<file path="config.mk">
export PLATFORM = ihp-sg13g2
export DESIGN_NAME = serial_link_tx
export DESIGN_NICKNAME = d
export VERILOG_FILES = /design/src/rtl/serial_link_tx.sv
export SDC_FILE = /design/constraint.sdc
export NUM_CORES = 1
export LEC_CHECK = 0
export BUFFER_PORTS_ARGS = -buffer_cell sg13g2_buf_2
export CAP_MARGIN = 20
export CELL_PAD_IN_SITES_DETAIL_PLACEMENT = 1
export CELL_PAD_IN_SITES_GLOBAL_PLACEMENT = 1
export CORE_UTILIZATION = 51
export DETAILED_ROUTE_END_ITERATION = 10
export HOLD_SLACK_MARGIN = 0.08
export PLACE_DENSITY_LB_ADDON = 0.1
export SKIP_CTS_REPAIR_TIMING = 1
export SLEW_MARGIN = 20
export SYNTH_ARGS = -nofsm -noshare
export SYNTH_HDL_FRONTEND = slang
export SYNTH_SLANG_ARGS = --single-unit
</file>
<file path="constraint.sdc">
create_clock -name clk -period 2.6 [get_ports clk]
set_input_delay 0.52 -clock clk [delete_from_list [all_inputs] [get_ports clk]]
set_output_delay 0.52 -clock clk [all_outputs]
set_load 0.005 [all_outputs]
</file>
<file path="src/rtl/serial_link_tx.sv">
// Transmit end of the 1-bit inter-node serial link: accepts flits through a valid/busy handshake and
// frames them as START, LSB-first data, even parity and a gap, gated by the receiver's busy line.
module serial_link_tx #(
  parameter int unsigned FLIT_W = 16,
  parameter int unsigned CNT_W  = 20
) (
  input  logic              clk,
  input  logic              reset,
  input  logic [FLIT_W-1:0] item_in,
  input  logic              valid,
  output logic              busy,
  input  logic              rx_busy_remote,
  output logic              tx_data,
  output logic              tx_active,
  output logic [CNT_W-1:0]  flit_counter
);

  localparam int unsigned BitCntW = $clog2(FLIT_W + 1);
  localparam logic [BitCntW-1:0] LastBit = BitCntW'(FLIT_W - 1);

  typedef enum logic [2:0] {
    StIdle,
    StStart,
    StData,
    StParity,
    StGap
  } state_e;

  state_e              state_q, state_d;
  logic [FLIT_W-1:0]   hold_q, hold_d;
  logic                hold_full_q, hold_full_d;
  logic [FLIT_W-1:0]   shift_q, shift_d;
  logic                parity_q, parity_d;
  logic [BitCntW-1:0]  bit_cnt_q, bit_cnt_d;
  logic                tx_data_q, tx_data_d;
  logic                tx_active_q, tx_active_d;
  logic [CNT_W-1:0]    cnt_q, cnt_d;
  logic                sync1_q, busy_s_q;
  logic                load_ok;

  // Downstream busy is treated as asserted until the synchronizer has seen it low.
  always_ff @(posedge clk or posedge reset) begin
    if (reset) begin
      state_q     <= StIdle;
      hold_q      <= '0;
      hold_full_q <= 1'b0;
      shift_q     <= '0;
      parity_q    <= 1'b0;
      bit_cnt_q   <= '0;
      tx_data_q   <= 1'b0;
      tx_active_q <= 1'b0;
      cnt_q       <= '0;
      sync1_q     <= 1'b1;
      busy_s_q    <= 1'b1;
    end else begin
      state_q     <= state_d;
      hold_q      <= hold_d;
      hold_full_q <= hold_full_d;
      shift_q     <= shift_d;
      parity_q    <= parity_d;
      bit_cnt_q   <= bit_cnt_d;
      tx_data_q   <= tx_data_d;
      tx_active_q <= tx_active_d;
      cnt_q       <= cnt_d;
      sync1_q     <= rx_busy_remote;
      busy_s_q    <= sync1_q;
    end
  end

  assign load_ok = hold_full_q && !busy_s_q;

  // tx_data_d/tx_active_d describe the state being entered, so the line is fully registered.
  always_comb begin
    state_d     = state_q;
    hold_d      = hold_q;
    hold_full_d = hold_full_q;
    shift_d     = shift_q;
    parity_d    = parity_q;
    bit_cnt_d   = bit_cnt_q;
    cnt_d       = cnt_q;
    tx_data_d   = 1'b0;
    tx_active_d = 1'b0;

    if (valid && !hold_full_q) begin
      hold_d      = item_in;
      hold_full_d = 1'b1;
    end

    unique case (state_q)
      StIdle, StGap: begin
        if (load_ok) begin
          state_d     = StStart;
          shift_d     = hold_q;
          parity_d    = ^hold_q;
          hold_full_d = 1'b0;
          tx_data_d   = 1'b1;
          tx_active_d = 1'b1;
        end else begin
          state_d = StIdle;
        end
      end
      StStart: begin
        state_d     = StData;
        bit_cnt_d   = '0;
        tx_data_d   = shift_q[0];
        shift_d     = shift_q >> 1;
        tx_active_d = 1'b1;
      end
      StData: begin
        tx_active_d = 1'b1;
        if (bit_cnt_q == LastBit) begin
          state_d   = StParity;
          tx_data_d = parity_q;
        end else begin
          tx_data_d = shift_q[0];
          shift_d   = shift_q >> 1;
          bit_cnt_d = bit_cnt_q + BitCntW'(1);
        end
      end
      StParity: begin
        state_d = StGap;
        cnt_d   = cnt_q + CNT_W'(1);
      end
      default: state_d = StIdle;
    endcase
  end

  assign busy         = hold_full_q;
  assign tx_data      = tx_data_q;
  assign tx_active    = tx_active_q;
  assign flit_counter = cnt_q;

endmodule

</file>
==> results by stage, run 1 <==
Layout:
- The share of post-route cells with drive strength above 1 is 20.1%.
- From synthesis to final layout, the design area changed by 17.0%.
- For this run, the post-layout net count is 326.
- 0 antenna diodes ended up in the layout.
- Summing all multi-input logic gate instances after layout gives 1980 um^2.
- The sequential cells in the finished layout cover a total of 3230 um^2.
- The layout has 574 filler cells.

Power:
- The static leakage is 249 nW.
- The maximum vdd ir drop is 4.52 mV.
- Dividing total power by cell area gives a power density of 626 nW/um^2.
- Total power for the finished layout comes to 0.00392 W.

Clocking:
- The number of buffers on the longest clock path is 2.
- The sink count of the clock tree is 66.
- The cell chosen for the clock root is sg13g2_buf_4.
- The clock reaches the later pin of the worst-skew pair after 0.33 ns.
- The clock tree from TritonCTS is built.
- Clock tree synthesis inserted a total of 17 buffers.
- The clock-pin slew on the worst setup and hold paths is 0.03 ns.
- CTS built an H-tree with a depth of 4.

Floorplanning:
- The horizontal die dimension is 137 um.
- The placement row count is 26.
- The total area inside the core boundary comes to 10,000 um^2.
- The effective utilization at floorplan is 53.5%.
- The number of top-level pins is 43.
- The die outline height is 137 um.
- The number of tap cells added at floorplan is 0.
- The floorplan step defined a die boundary enclosing 18,900 um^2.

Synth:
- Sorting the synthesized cells by area gives the leading types as sg13g2_dfrbpq_1 (60%), sg13g2_mux2_1 (16%), sg13g2_xnor2_1 (7.1%).
- The most used flip-flop cell after synthesis is sg13g2_dfrbpq_1.
- The count of yosys warnings during synthesis is 1.
- The number of nets in the synthesized netlist is 256.
- Counting distinct cell types in the post-synthesis netlist gives 22.
- The cell count after synthesis is 236.
- The synthesized design spends more area on one cell type than any other, namely sg13g2_dfrbpq_1.
- After synthesis the netlist holds a flip-flop and latch count of 66.
- Summing the sequential cell areas from Yosys gives 60.4% of the chip area.
- The synthesized area divided by synthesized cell count is 22.7 um^2.
- The synthesized netlist occupies a cell area of 5350 um^2.
- Of the post-synthesis cell area, the dominant cell type holds 60.4%.

Min path:
- The worst min-delay path category is reg -> reg.

Critical path:
- At the worst endpoint, the arrival time is 1.91 ns.
- STA classifies the critical path endpoint as a flop.
- The launching element type of the critical path is a flop.
- STA puts the critical path data required time at 2.81 ns.
- The largest fanout of any net on the critical path is 7.
- The critical path in this run is classified as reg -> reg.

Global routing:
- The combined global-route utilization of all metal layers is 6.42%.
- The number of global-route vias before repair is 2,057.
- The initial antenna violation count came to 0.
- Summed over all layers, the global routing overflow is 0.
- The wire length of the first global-routing pass is 13,600 um.
- The maximum number of pins on one net before global-route repair is 17.

Detailed routing:
- The number of design rule violations left after detail routing is 0.
- The detailed router finished its first iteration with 78 violations.
- The number of detailed-routing iterations run before antenna repair is 4.
- The detail route stage leaves a number of antenna-violating nets equal to 0.
- The routed wire length per instance is 25.7 um.
- The sum of routed wire length over all layers is 8190 um.
- The via count is 1,840.
- The average vias per placed instance is 5.79.

Timing:
- The worst path needs 1.70 ns of the cycle, external delays included.
- For the pin with the worst max-slew slack, the measured transition is 0.440 ns.
- Setup repair after global routing left no endpoint under its margin.
- The max-fanout violation count is 1.
- The post-route setup TNS is 0 ns.
- The final period utilization is 65.5%.
- Clock skew on the completed layout was measured at 0.00423 ns.
- The setup-violating endpoint count in the final report is 0.
- For this run, the top clock speed supported by timing is 587 MHz.
- The number of hold violations in the final report is 0.
- The count of pins over their slew limit came to 0.
- Headroom to the max-slew limit came out at 82.4%.

Placement:
- The HPWL after detailed placement is 6140 um.
- The quantity of I/O buffers inserted on ports is 42.
- At the end of routability-driven placement, the weighted congestion stood at 0.483.

Run:
- Across the run, the number of max-cap violations was 0.

Run status:
- The run finished, with violations left.
- The checks that failed: max-fanout violations.
[per-layer routing]
metal,up-vias,wire length [um],GRT usage [%]
Metal5,-,0,0
Metal4,0,87,0.122
Metal3,15,3430,9.63
Metal2,813,4670,16.9
Metal1,1012,-,-
[cell families (layout without fill, tap and decap cells)]
family,count (synthesis),count (layout),synth area share [%]
buffers and inverters,20,102,2.51
flip-flops,66,66,60.4
multiplexers,48,48,16.3
XOR/XNOR,35,35,9.49
AND/OR/NAND/NOR,50,50,8.41
AO/OA/AOI/OAI,17,17,2.91
[final timing paths]
kind,slack [ns],start,depth (start not counted),end
max,0.90,state_q[0],5,flit_counter[19]
min,0.19,sync1_q,0,busy_s_q
max reg2reg,0.90,state_q[0],5,flit_counter[19]
min reg2reg,0.19,sync1_q,0,busy_s_q
max in group asynchronous,1.43,reset,5,hold_q[13]
min in group asynchronous,0.51,reset,2,flit_counter[14]
[metrics by stage]
| stage | setup slack [ns] | cells | cell area, um^2 | hold WS [ns] | util, % |
|---|---|---|---|---|---|
| after global placement | 1.00 | 287 | 5800 | 0.188 | 57.9 |
| after global routing | 0.763 | 318 | 6260 | 0.197 | 62.6 |
| after floorplan | 0.718 | 236 | 5350 | 0.184 | - |
| final | 0.898 | 318 | 6260 | 0.194 | 62.6 |
| after CTS | 0.915 | 318 | 6260 | 0.194 | 62.6 |
| after detailed placement | 0.928 | 287 | 5800 | 0.185 | 57.9 |
[registers in the layout, summed over array words and instances (netlist names)]
register and flops:
flit_counter 20, hold_q 16, shift_q 16, bit_cnt_q 5
state_q 3, busy 1, busy_s_q 1, parity_q 1
sync1_q 1, tx_active 1, tx_data 1
[synth_stat cells (3+ instances only)]
| master | number |
|---|---|
| sg13g2_o21ai_1 | 5 |
| sg13g2_inv_1 | 11 |
| sg13g2_mux2_1 | 48 |
| sg13g2_nor2b_1 | 4 |
| sg13g2_xor2_1 | 9 |
| sg13g2_nor2_1 | 12 |
| sg13g2_nand3_1 | 7 |
| sg13g2_xnor2_1 | 26 |
| sg13g2_nand4_1 | 7 |
| sg13g2_nor3_1 | 3 |
| sg13g2_dfrbpq_1 | 66 |
| sg13g2_nand2_1 | 12 |
| sg13g2_a21oi_1 | 11 |
| sg13g2_buf_1 | 7 |
[cells in the final DEF (no fill, tap or decap), types with 4 or more instances in the layout]
cell             instances
sg13g2_xnor2_1          26
sg13g2_xor2_1            9
sg13g2_mux2_1           48
sg13g2_nor2b_1           4
sg13g2_nand2_1          12
sg13g2_inv_1            25
sg13g2_nand3_1           7
sg13g2_buf_2            45
sg13g2_nor2_1           12
sg13g2_a21oi_1          11
sg13g2_nand4_1           7
sg13g2_buf_8            16
sg13g2_dfrbpq_1         66
sg13g2_buf_1            15
sg13g2_o21ai_1           5
[critical path, stage by stage, from the launching register on]
cell             delay (ns)
sg13g2_dfrbpq_1        0.24
sg13g2_nand4_1         0.22
sg13g2_nor4_2          0.38
sg13g2_nand4_1         0.38
sg13g2_nor3_1          0.21
sg13g2_xor2_1          0.15
[report_power, final]
| part | internal [W] | switching, W | total [W] |
|---|---|---|---|
| sequential | 0.00189 | 0.000174 | 0.00206 |
| clock | 0.000479 | 0.000293 | 0.000773 |
| combinational | 0.000660 | 0.000426 | 0.00109 |
| total | 0.00302 | 0.000894 | 0.00392 |
[final cells by class]
cell class	count	share of cell area [%]
Clock buffer	17	6.26
Clock inverter	14	1.22
Inverter	11	0.956
Multi-Input combinational cell	150	31.7
Sequential cell	66	51.6
Timing Repair Buffer	60	8.26
(Power assumes the default switching activity.)
==> inputs of run 2 (changes only) <==
--- a/config.mk
+++ b/config.mk
@@ -9,7 +9,7 @@
 export CAP_MARGIN = 20
 export CELL_PAD_IN_SITES_DETAIL_PLACEMENT = 1
 export CELL_PAD_IN_SITES_GLOBAL_PLACEMENT = 1
-export CORE_UTILIZATION = 51
+export CORE_UTILIZATION = 47
 export DETAILED_ROUTE_END_ITERATION = 10
 export HOLD_SLACK_MARGIN = 0.08
 export PLACE_DENSITY_LB_ADDON = 0.1
==> constraint.sdc (replaced) <==
create_clock -name clk -period 1.8 [get_ports clk]
set_input_delay 0.36 -clock clk [delete_from_list [all_inputs] [get_ports clk]]
set_output_delay 0.36 -clock clk [all_outputs]
set_load 0.005 [all_outputs]
==> run 2 against run 1 <==
Net effect:
- the run still ends with max-fanout violations unresolved
- sequential share of layout area fell by 0.68 points
- clock skew fell by 0.0011 ns
- non-clock buffer count rose by 4
- first-iteration DRC count fell by 13%
- wire length fell by 5.7%
- cell count rose by 1.3%
- largest cell class unchanged
==> results by stage, run 2 (synthesis gave the netlist of run 1 again) <==
Timing:
- The relative max-transition margin is 83.9% (+1.4 points).
- The count of pins over their slew limit is 0 (unchanged).
- The post-route minimum period was 1.40 ns (-0.302 ns).
- Setup repair after global routing left no endpoint under its margin.
- The upper clock frequency limit is 714 MHz (+22%).
- The clock skew is 0.00317 ns (-0.00106 ns).
- The final period utilization came to 77.8% (+12 points).
- The post-route setup TNS is 0 ns (unchanged).
- The final-layout worst hold slack was 0.133 ns (-0.0601 ns).
- The pin slew with the least headroom to its limit is 0.405 ns (-0.0354 ns).
- The number of hold violations in the final report is 0 (unchanged).
- The setup-violating endpoint count in the final report was 0 (unchanged).
- The max-fanout violation count is 1 (unchanged).

Global routing:
- The wire length of the first global-routing pass came to 12,600 um (-7.2%).
- The routing usage on Metal2 is 14.2% (-2.7 points).
- The number of global-route vias before repair was 1,997 (-2.9%).
- The combined global-route utilization of all metal layers is 5.76% (-0.66 points).
- The layer with the highest usage is Metal2.
- The Metal3 usage in global routing is 9.39% (-0.24 points).
- The maximum number of pins on one net before global-route repair was 17 (unchanged).
- The Metal4 global-route usage was 0% (-0.12 points).
- The initial antenna violation count is 0 (unchanged).
- The global-route congestion overflow total is 0 (unchanged).

Detailed routing:
- The via count is 1,772 (-3.7%).
- The sum of routed wire length over all layers is 7720 um (-5.7%).
- The number of design rule violations left after detail routing is 0 (unchanged).
- The average vias per placed instance came to 5.50 (-4.9%).
- The number of detailed-routing iterations run before antenna repair is 3 (-1).
- The DRC marker count from the first detailed-route iteration was 68 (-13%).
- The number of routed nets with antenna violations is 0 (unchanged).
- The routed wire length per instance is 24.0 um (-6.9%).

Layout:
- The number of standard cells in the layout, taps in and fillers out is 322 (+1.3%).
- Relative to the synthesized area, the layout overhead comes to 18.6%.
- The share of post-route cells with drive strength above 1 is 20.8% (+0.68 points).
- The core occupancy in the finished layout came to 58.6% (-4.0 points).
- The net count reported at finish was 330 (+1.2%).
- The antenna diode instance count is 0 (unchanged).
- The most common library cell in the layout ignoring fill and taps is sg13g2_dfrbpq_1.
- Leaving out fill and tap cells, the most frequent cells in the layout are sg13g2_dfrbpq_1 (66), sg13g2_mux2_1 (48), sg13g2_buf_2 (44), sg13g2_xnor2_1 (26), sg13g2_inv_1 (25).
- The flip-flop count of the largest register after layout was 20 (unchanged).

Critical path:
- The worst register-to-register path begins at state_q[0].
- The minimum setup slack among reg-to-reg paths was 0.40 ns (-0.50 ns).
- The critical path is of the reg -> reg type.
- The end of the worst register-to-register path is flit_counter[18].
- The capturing element type of the critical path is a flop.
- The launching element type of the critical path is a flop.
- The critical path arrival is 1.60 ns (-0.31 ns).
- The largest fanout of any net on the critical path is 6 (-1).
- The number of cells on the worst reg-to-reg path came to 5 (unchanged).
- The data required time at the worst endpoint came to 2.00 ns (-0.81 ns).

Clocking:
- The clock tree from TritonCTS is built.
- The H-tree level count was 4 (unchanged).
- The tree is rooted in a sg13g2_buf_4.
- The clock network latency to the later pin of the worst-skew pair is 0.33 ns (about the same).
- The clock-pin slew on the worst setup and hold paths was 0.03 ns (about the same).
- The sink count of the clock tree was 66 (unchanged).
- The number of buffers on the longest clock path came to 2 (unchanged).
- The number of buffers added by the clock tree synthesis step is 17 (unchanged).

Run status:
- The checks that failed: max-fanout violations.
- The run finished, with violations left.

Run:
- The max-capacitance violation count is 0 (unchanged).

Power:
- The internal power contribution is 0.00446 W (+48%).
- The sequential share of power is 51.5% (-1.1 points).
- The part of the power in the clock network is 19.3% (-0.4 points).
- The combinational share of power is 29.2% (+1.5 points).
- The power per standard cell area is 908 nW/um^2 (+45%).
- The net load switching power came to 0.00130 W (+46%).
- The sum of internal, switching and leakage power is 0.00576 W (+47%).
- The maximum vdd ir drop came to 6.81 mV (+51%).
- The proportion of total power due to net switching is 22.6% (-0.24 points).
- The static leakage is 294 nW (+18%).

Floorplanning:
- The horizontal die dimension was 142 um (+3.1%).
- The placement row count was 27 (+3.8%).
- The number of tap cells added at floorplan is 0 (unchanged).
- The number of top-level pins is 43 (unchanged).
- The full die area was 20,100 um^2 (+6.3%).
- The effective utilization at floorplan is 49.4% (-4.1 points).
- The die outline height was 142 um (+3.1%).
- The core area was 10,800 um^2 (+8.3%).

Placement:
- The instance count after placement with tap cells included is 291 (+1.4%).
- The half-perimeter wire length of the detailed placement result came to 5940 um (-3.2%).
- The final estimated routing congestion in global placement is 0.465 (-3.7%).
- The quantity of I/O buffers inserted on ports is 42 (unchanged).

Min path:
- The worst min-delay path category is in -> reg.
- The path with the worst hold slack has its endpoint at sync1_q.
- The worst hold path stage count is 2 (+2).
- The startpoint of the lowest-slack hold path is rx_busy_remote.
[run 2: worst max-delay path by stage]
stage | from | to | depth (start not counted)
global route | state_q[0] | flit_counter[18] | 5
detailed placement | state_q[0] | flit_counter[18] | 5
CTS | state_q[0] | flit_counter[18] | 5
global placement | state_q[0] | flit_counter[18] | 5
floorplan | reset | bit_cnt_q[0] | 1
finish | state_q[0] | flit_counter[18] | 5
[run 2: per-stage QoR]
stage / setup slack, ns / area, um^2
CTS: 0.374 / 6350
global placement: 0.398 / 5880
global route: 0.247 / 6350
floorplan: 0.0778 / 5350
detailed placement: 0.406 / 5880
finish: 0.399 / 6350
[run 2: power by group through the flow]
stage | logic, W | registers (W) | clock network [W]
floorplan | 0.00132 | 0.00292 | 0
global placement | 0.00168 | 0.00300 | 0
detailed placement | 0.00171 | 0.00300 | 0
CTS | 0.00171 | 0.00299 | 0.00114
global route | 0.00185 | 0.00303 | 0.00121
finish | 0.00168 | 0.00297 | 0.00111
[run 2: per-layer routing]
layer / share of wire (%) / wire length [um]
Metal4: 0 / 0
Metal5: 0 / 0
Metal3: 45 / 3490
Metal2: 55 / 4230
[run 2: layout make-up]
cell class,count,area [um^2]
Clock buffer,17,392
Clock inverter,14,76.2
Fill cell,644,4480
Inverter,11,59.9
Multi-Input combinational cell,150,1980
Sequential cell,66,3230
Timing Repair Buffer,64,601
[run 2: critical path, stage by stage, from the launching register on]
cell and delay (ns):
sg13g2_dfrbpq_1 0.25, sg13g2_nand4_1 0.22, sg13g2_nor4_2 0.20, sg13g2_nand4_1 0.30, sg13g2_nor3_1 0.16, sg13g2_xor2_1 0.14
==> inputs of run 3 (changes only) <==
--- a/config.mk
+++ b/config.mk
@@ -5,11 +5,12 @@
 export SDC_FILE = /design/constraint.sdc
 export NUM_CORES = 1
 export LEC_CHECK = 0
+export ABC_AREA = 1
 export BUFFER_PORTS_ARGS = -buffer_cell sg13g2_buf_2
 export CAP_MARGIN = 20
 export CELL_PAD_IN_SITES_DETAIL_PLACEMENT = 1
 export CELL_PAD_IN_SITES_GLOBAL_PLACEMENT = 1
-export CORE_UTILIZATION = 47
+export CORE_UTILIZATION = 42
 export DETAILED_ROUTE_END_ITERATION = 10
 export HOLD_SLACK_MARGIN = 0.08
 export PLACE_DENSITY_LB_ADDON = 0.1
==> constraint.sdc (replaced) <==
create_clock -name clk -period 1.2 [get_ports clk]
set_input_delay 0.24 -clock clk [delete_from_list [all_inputs] [get_ports clk]]
set_output_delay 0.24 -clock clk [all_outputs]
set_load 0.005 [all_outputs]
==> run 3 against run 2 <==
Net effect:
- the run still ends with max-fanout violations unresolved
- clock skew down 0.00090 ns
- synthesized cell count up 26%
- highest routed layer is now Metal4
- area after synthesis up 2.2%
- critical path type unchanged
==> results by stage, run 3 <==
Run status:
- The run finished, with violations left.
- The checks that failed: max-fanout violations.

Critical path:
- In this run the worst setup path begins at flit_counter[3].
- The largest fanout of any net on the critical path came to 5 (-1).
- The signal on the critical path passes through inv_1, nor3_1, nand3_1, buf_4, nor2_2, buf_4, nand3_1, a22oi_1.
- The critical path arrival is 1.31 ns (-0.29 ns).
- STA classifies the critical path startpoint as a flop.
- The critical path in this run is classified as reg -> reg.
- The worst setup path endpoint is flit_counter[12].
- The cell depth of the worst setup path is 8 (+3).
- The number of cells on the worst reg-to-reg path came to 8 (+3).
- The combined buffer and inverter count along the critical path was 3 (+3).
- The library cell contributing the largest single delay on the critical path is sg13g2_dfrbpq_1.
- The family of cells with the greatest summed delay on the critical path is simple AND/OR/NAND/NOR gates.
- In this run the critical register-to-register path is captured at flit_counter[12].
- STA classifies the critical path endpoint as a flop.
- The minimum setup slack among reg-to-reg paths was 0.09 ns (-0.31 ns).
- The biggest cell delay along the critical path is 0.21 ns (-0.09 ns).
- The data required time at the worst endpoint is 1.40 ns (-0.60 ns).
- The critical register-to-register path startpoint is flit_counter[3].

Global routing:
- The combined global-route utilization of all metal layers is 6.05% (+0.29 points).
- The global-route congestion overflow total is 0 (unchanged).
- The wire length of the first global-routing pass was 15,000 um (+19%).
- The maximum number of pins on one net before global-route repair came to 17 (unchanged).
- The initial antenna violation count is 0 (unchanged).
- The number of global-route vias before repair came to 2,409 (+21%).

Synth:
- Among all flip-flop cells after synthesis, the most frequent one is sg13g2_dfrbpq_1.
- The proportion of netlist area held by the largest area contributor is 59.1% (-1.3 points).
- The count of distinct cell types in the synthesized netlist is 26 (+18%).
- The count of state elements after synthesis is 66 (unchanged).
- By area the synthesized netlist is led by sg13g2_dfrbpq_1 (59%), sg13g2_nand2_1 (7.6%), sg13g2_xnor2_1 (6.4%).
- The dominant cell type by area after synthesis is sg13g2_dfrbpq_1.
- By count the netlist is led by sg13g2_dfrbpq_1 (66), sg13g2_nand2_1 (57), sg13g2_o21ai_1 (36).
- The synthesized net count is 318 (+24%).
- Yosys instantiated no cell more often than sg13g2_dfrbpq_1.
- The sequential cell area fraction in the yosys report came to 59.1% (-1.3 points).
- The area of the mapped netlist is 5470 um^2 (+2.2%).
- The synthesized area divided by synthesized cell count is 18.4 um^2 (-19%).
- The count of yosys warnings during synthesis is 1 (unchanged).
- The cell count after synthesis is 298 (+26%).

Detailed routing:
- The average vias per placed instance was 5.38 (-2.1%).
- The Metal4 layer wire length in the routed design is 13 um (+13 um).
- The DRC marker count from the first detailed-route iteration came to 78 (+15%).
- The sum of routed wire length over all layers came to 9160 um (+19%).
- The number of routed nets with antenna violations came to 0 (unchanged).
- The post-route Metal2 wirelength came to 5020 um (+19%).
- The via count is 2,197 (+24%).
- The number of detailed-routing iterations run before antenna repair is 4 (+1).
- The number of design rule violations left after detail routing is 0 (unchanged).
- The routed wire length per instance is 22.5 um (-6.4%).
- The Metal3 layer wire length in the routed design was 4130 um (+18%).

Power:
- The proportion of total power due to net switching is 27.3% (+4.8 points).
- The internal power contribution is 0.00625 W (+40%).
- The static leakage is 371 nW (+26%).
- The net load switching power is 0.00235 W (+81%).
- The part of the power in the clock network was 19.5% (+0.2 points).
- The combinational share of power is 29.8% (+0.6 points).
- The power per standard cell area is 1290 nW/um^2 (+42%).
- The sequential share of power is 50.7% (-0.8 points).
- The maximum vdd ir drop came to 25.0 mV (+270%).
- The sum of internal, switching and leakage power is 0.00860 W (+49%).

Timing:
- The max-fanout violation count is 1 (unchanged).
- The post-route setup TNS is 0 ns (unchanged).
- The count of pins over their slew limit is 0 (unchanged).
- The setup-violating endpoint count in the final report is 0 (unchanged).
- The relative max-transition margin is 90.8% (+7.0 points).
- The final period utilization came to 92.6% (+15 points).
- The number of hold violations in the final report was 0 (unchanged).
- The pin slew with the least headroom to its limit was 0.230 ns (-0.175 ns).
- The upper clock frequency limit is 900 MHz (+26%).
- The post-route minimum period is 1.11 ns (-0.289 ns).
- The clock skew is 0.00227 ns (-0.000903 ns).

Clocking:
- The number of buffers added by the clock tree synthesis step is 17 (unchanged).
- The clock tree from TritonCTS is built.
- The clock-pin slew on the worst setup and hold paths is 0.03 ns (about the same).
- The number of buffers on the longest clock path is 2 (unchanged).
- The tree is rooted in a sg13g2_buf_4.
- The H-tree level count was 4 (unchanged).
- The clock network latency to the later pin of the worst-skew pair is 0.33 ns (about the same).
- The sink count of the clock tree is 66 (unchanged).

Floorplanning:
- The number of top-level pins is 43 (unchanged).
- The number of tap cells added at floorplan came to 0 (unchanged).
- The core area is 12,500 um^2 (+15%).
- The full die area came to 22,200 um^2 (+11%).
- The placement row count was 29 (+7.4%).
- The effective utilization at floorplan is 43.9% (-5.6 points).
- The horizontal die dimension is 149 um (+5.2%).
- The die outline height is 149 um (+5.2%).

Layout:
- The core occupancy in the finished layout is 53.7% (-5.0 points).
- The filler cell count was 796 (+24%).
- The growth of design area from synthesis to finish is 22.3%.
- The library cell used most frequently in the layout, excluding fill and tap cells, is sg13g2_dfrbpq_1.
- The number of standard cells in the layout, taps in and fillers out is 408 (+27%).
- The net count reported at finish came to 416 (+26%).
- Leaving out fill and tap cells, the most frequent cells in the layout are sg13g2_dfrbpq_1 (65), sg13g2_nand2_1 (57), sg13g2_buf_2 (51), sg13g2_inv_1 (47), sg13g2_o21ai_1 (36).
- The flip-flop count of the largest register after layout is 20 (unchanged).
- The post-route cell area came to 6690 um^2 (+5.4%).
- The antenna diode instance count came to 0 (unchanged).
- The share of post-route cells with drive strength above 1 came to 20.6% (-0.22 points).

Placement:
- The instance area after placement is 6070 um^2 (+3.3%).
- The final estimated routing congestion in global placement came to 0.506 (+8.8%).
- The quantity of I/O buffers inserted on ports is 42 (unchanged).
- The instance count after placement with tap cells included is 367 (+26%).
- The half-perimeter wire length of the detailed placement result is 6950 um (+17%).

Run:
- The max-capacitance violation count is 0 (unchanged).

Min path:
- The min-delay analysis places its worst path in the category in -> reg.
- The worst hold path stage count was 3 (+1).
-- run 3: cell count changes after synthesis, moves of 5 or more --
| cell | delta |
|---|---|
| sg13g2_inv_1 | +23 |
| sg13g2_mux2_1 | -32 |
| sg13g2_nand2_1 | +45 |
| sg13g2_nand4_1 | -6 |
| sg13g2_nor2_1 | -5 |
| sg13g2_o21ai_1 | +31 |
-- run 3: how the worst min path moves through the flow --
stage | startpoint | endpoint | slack [ns]
global route | item_in[12] | hold_q[12] | 0.08
CTS | rx_busy_remote | sync1_q | 0.01
floorplan | sync1_q | busy_s_q | 0.18
detailed placement | sync1_q | busy_s_q | 0.18
finish | valid | busy | 0.1
global placement | sync1_q | busy_s_q | 0.18
-- run 3: cell type report --
class	count	area, um^2	share of cell area, %
inverter	36	205	3.06
timing repair buffer	86	800	12.0
clock buffer	17	392	5.86
sequential	66	3240	48.3
multi-input combinational	189	1980	29.6
clock inverter	14	76.2	1.14
-- run 3: layer usage --
| layer | part of all wire [%] | track usage [%] | vias to the layer above |
|---|---|---|---|
| Metal5 | 0 | 0 | - |
| Metal3 | 45 | 10.1 | 5 |
| Metal1 | - | - | 1220 |
| Metal4 | 0.14 | 0 | 0 |
| Metal2 | 55 | 14.5 | 972 |
-- run 3: power groups by stage --
| stage | logic [W] | clock network (W) | registers [W] |
|---|---|---|---|
| 2_1_floorplan | 0.00196 | 0 | 0.00429 |
| 4_1_cts | 0.00251 | 0.00172 | 0.00437 |
| 3_5_place_dp | 0.00249 | 0 | 0.00441 |
| 3_3_place_gp | 0.00244 | 0 | 0.00438 |
| 6_report | 0.00257 | 0.00168 | 0.00436 |
| 5_1_grt | 0.00293 | 0.00182 | 0.00444 |
-- run 3: worst reg2reg max path: cells and delay by family, from the launching register on --
| family | cells | stage delay [ns] |
|---|---|---|
| simple gates | 4 | 0.40 |
| buf+inv | 3 | 0.29 |
| flops | 1 | 0.21 |
| compound gates | 1 | 0.09 |
-- run 3: cells by family after synthesis --
group,count (synthesis),synth area share [%]
buffers and inverters,43,4.94
AOI/OAI and AO/OA,46,7.66
muxes,16,5.31
DFF,66,59.1
and+or+nand+nor,92,13.7
xor gates and xnor gates,35,9.28
-- run 3: stage by stage --
stage | hold WS (ns) | setup WS (ns)
detailed placement | 0.185 | -0.00421
global placement | 0.184 | 0.0426
global route | 0.0813 | -0.0147
floorplan | 0.184 | 0.0598
finish | 0.0998 | 0.0886
CTS | 0.00964 | -0.0368
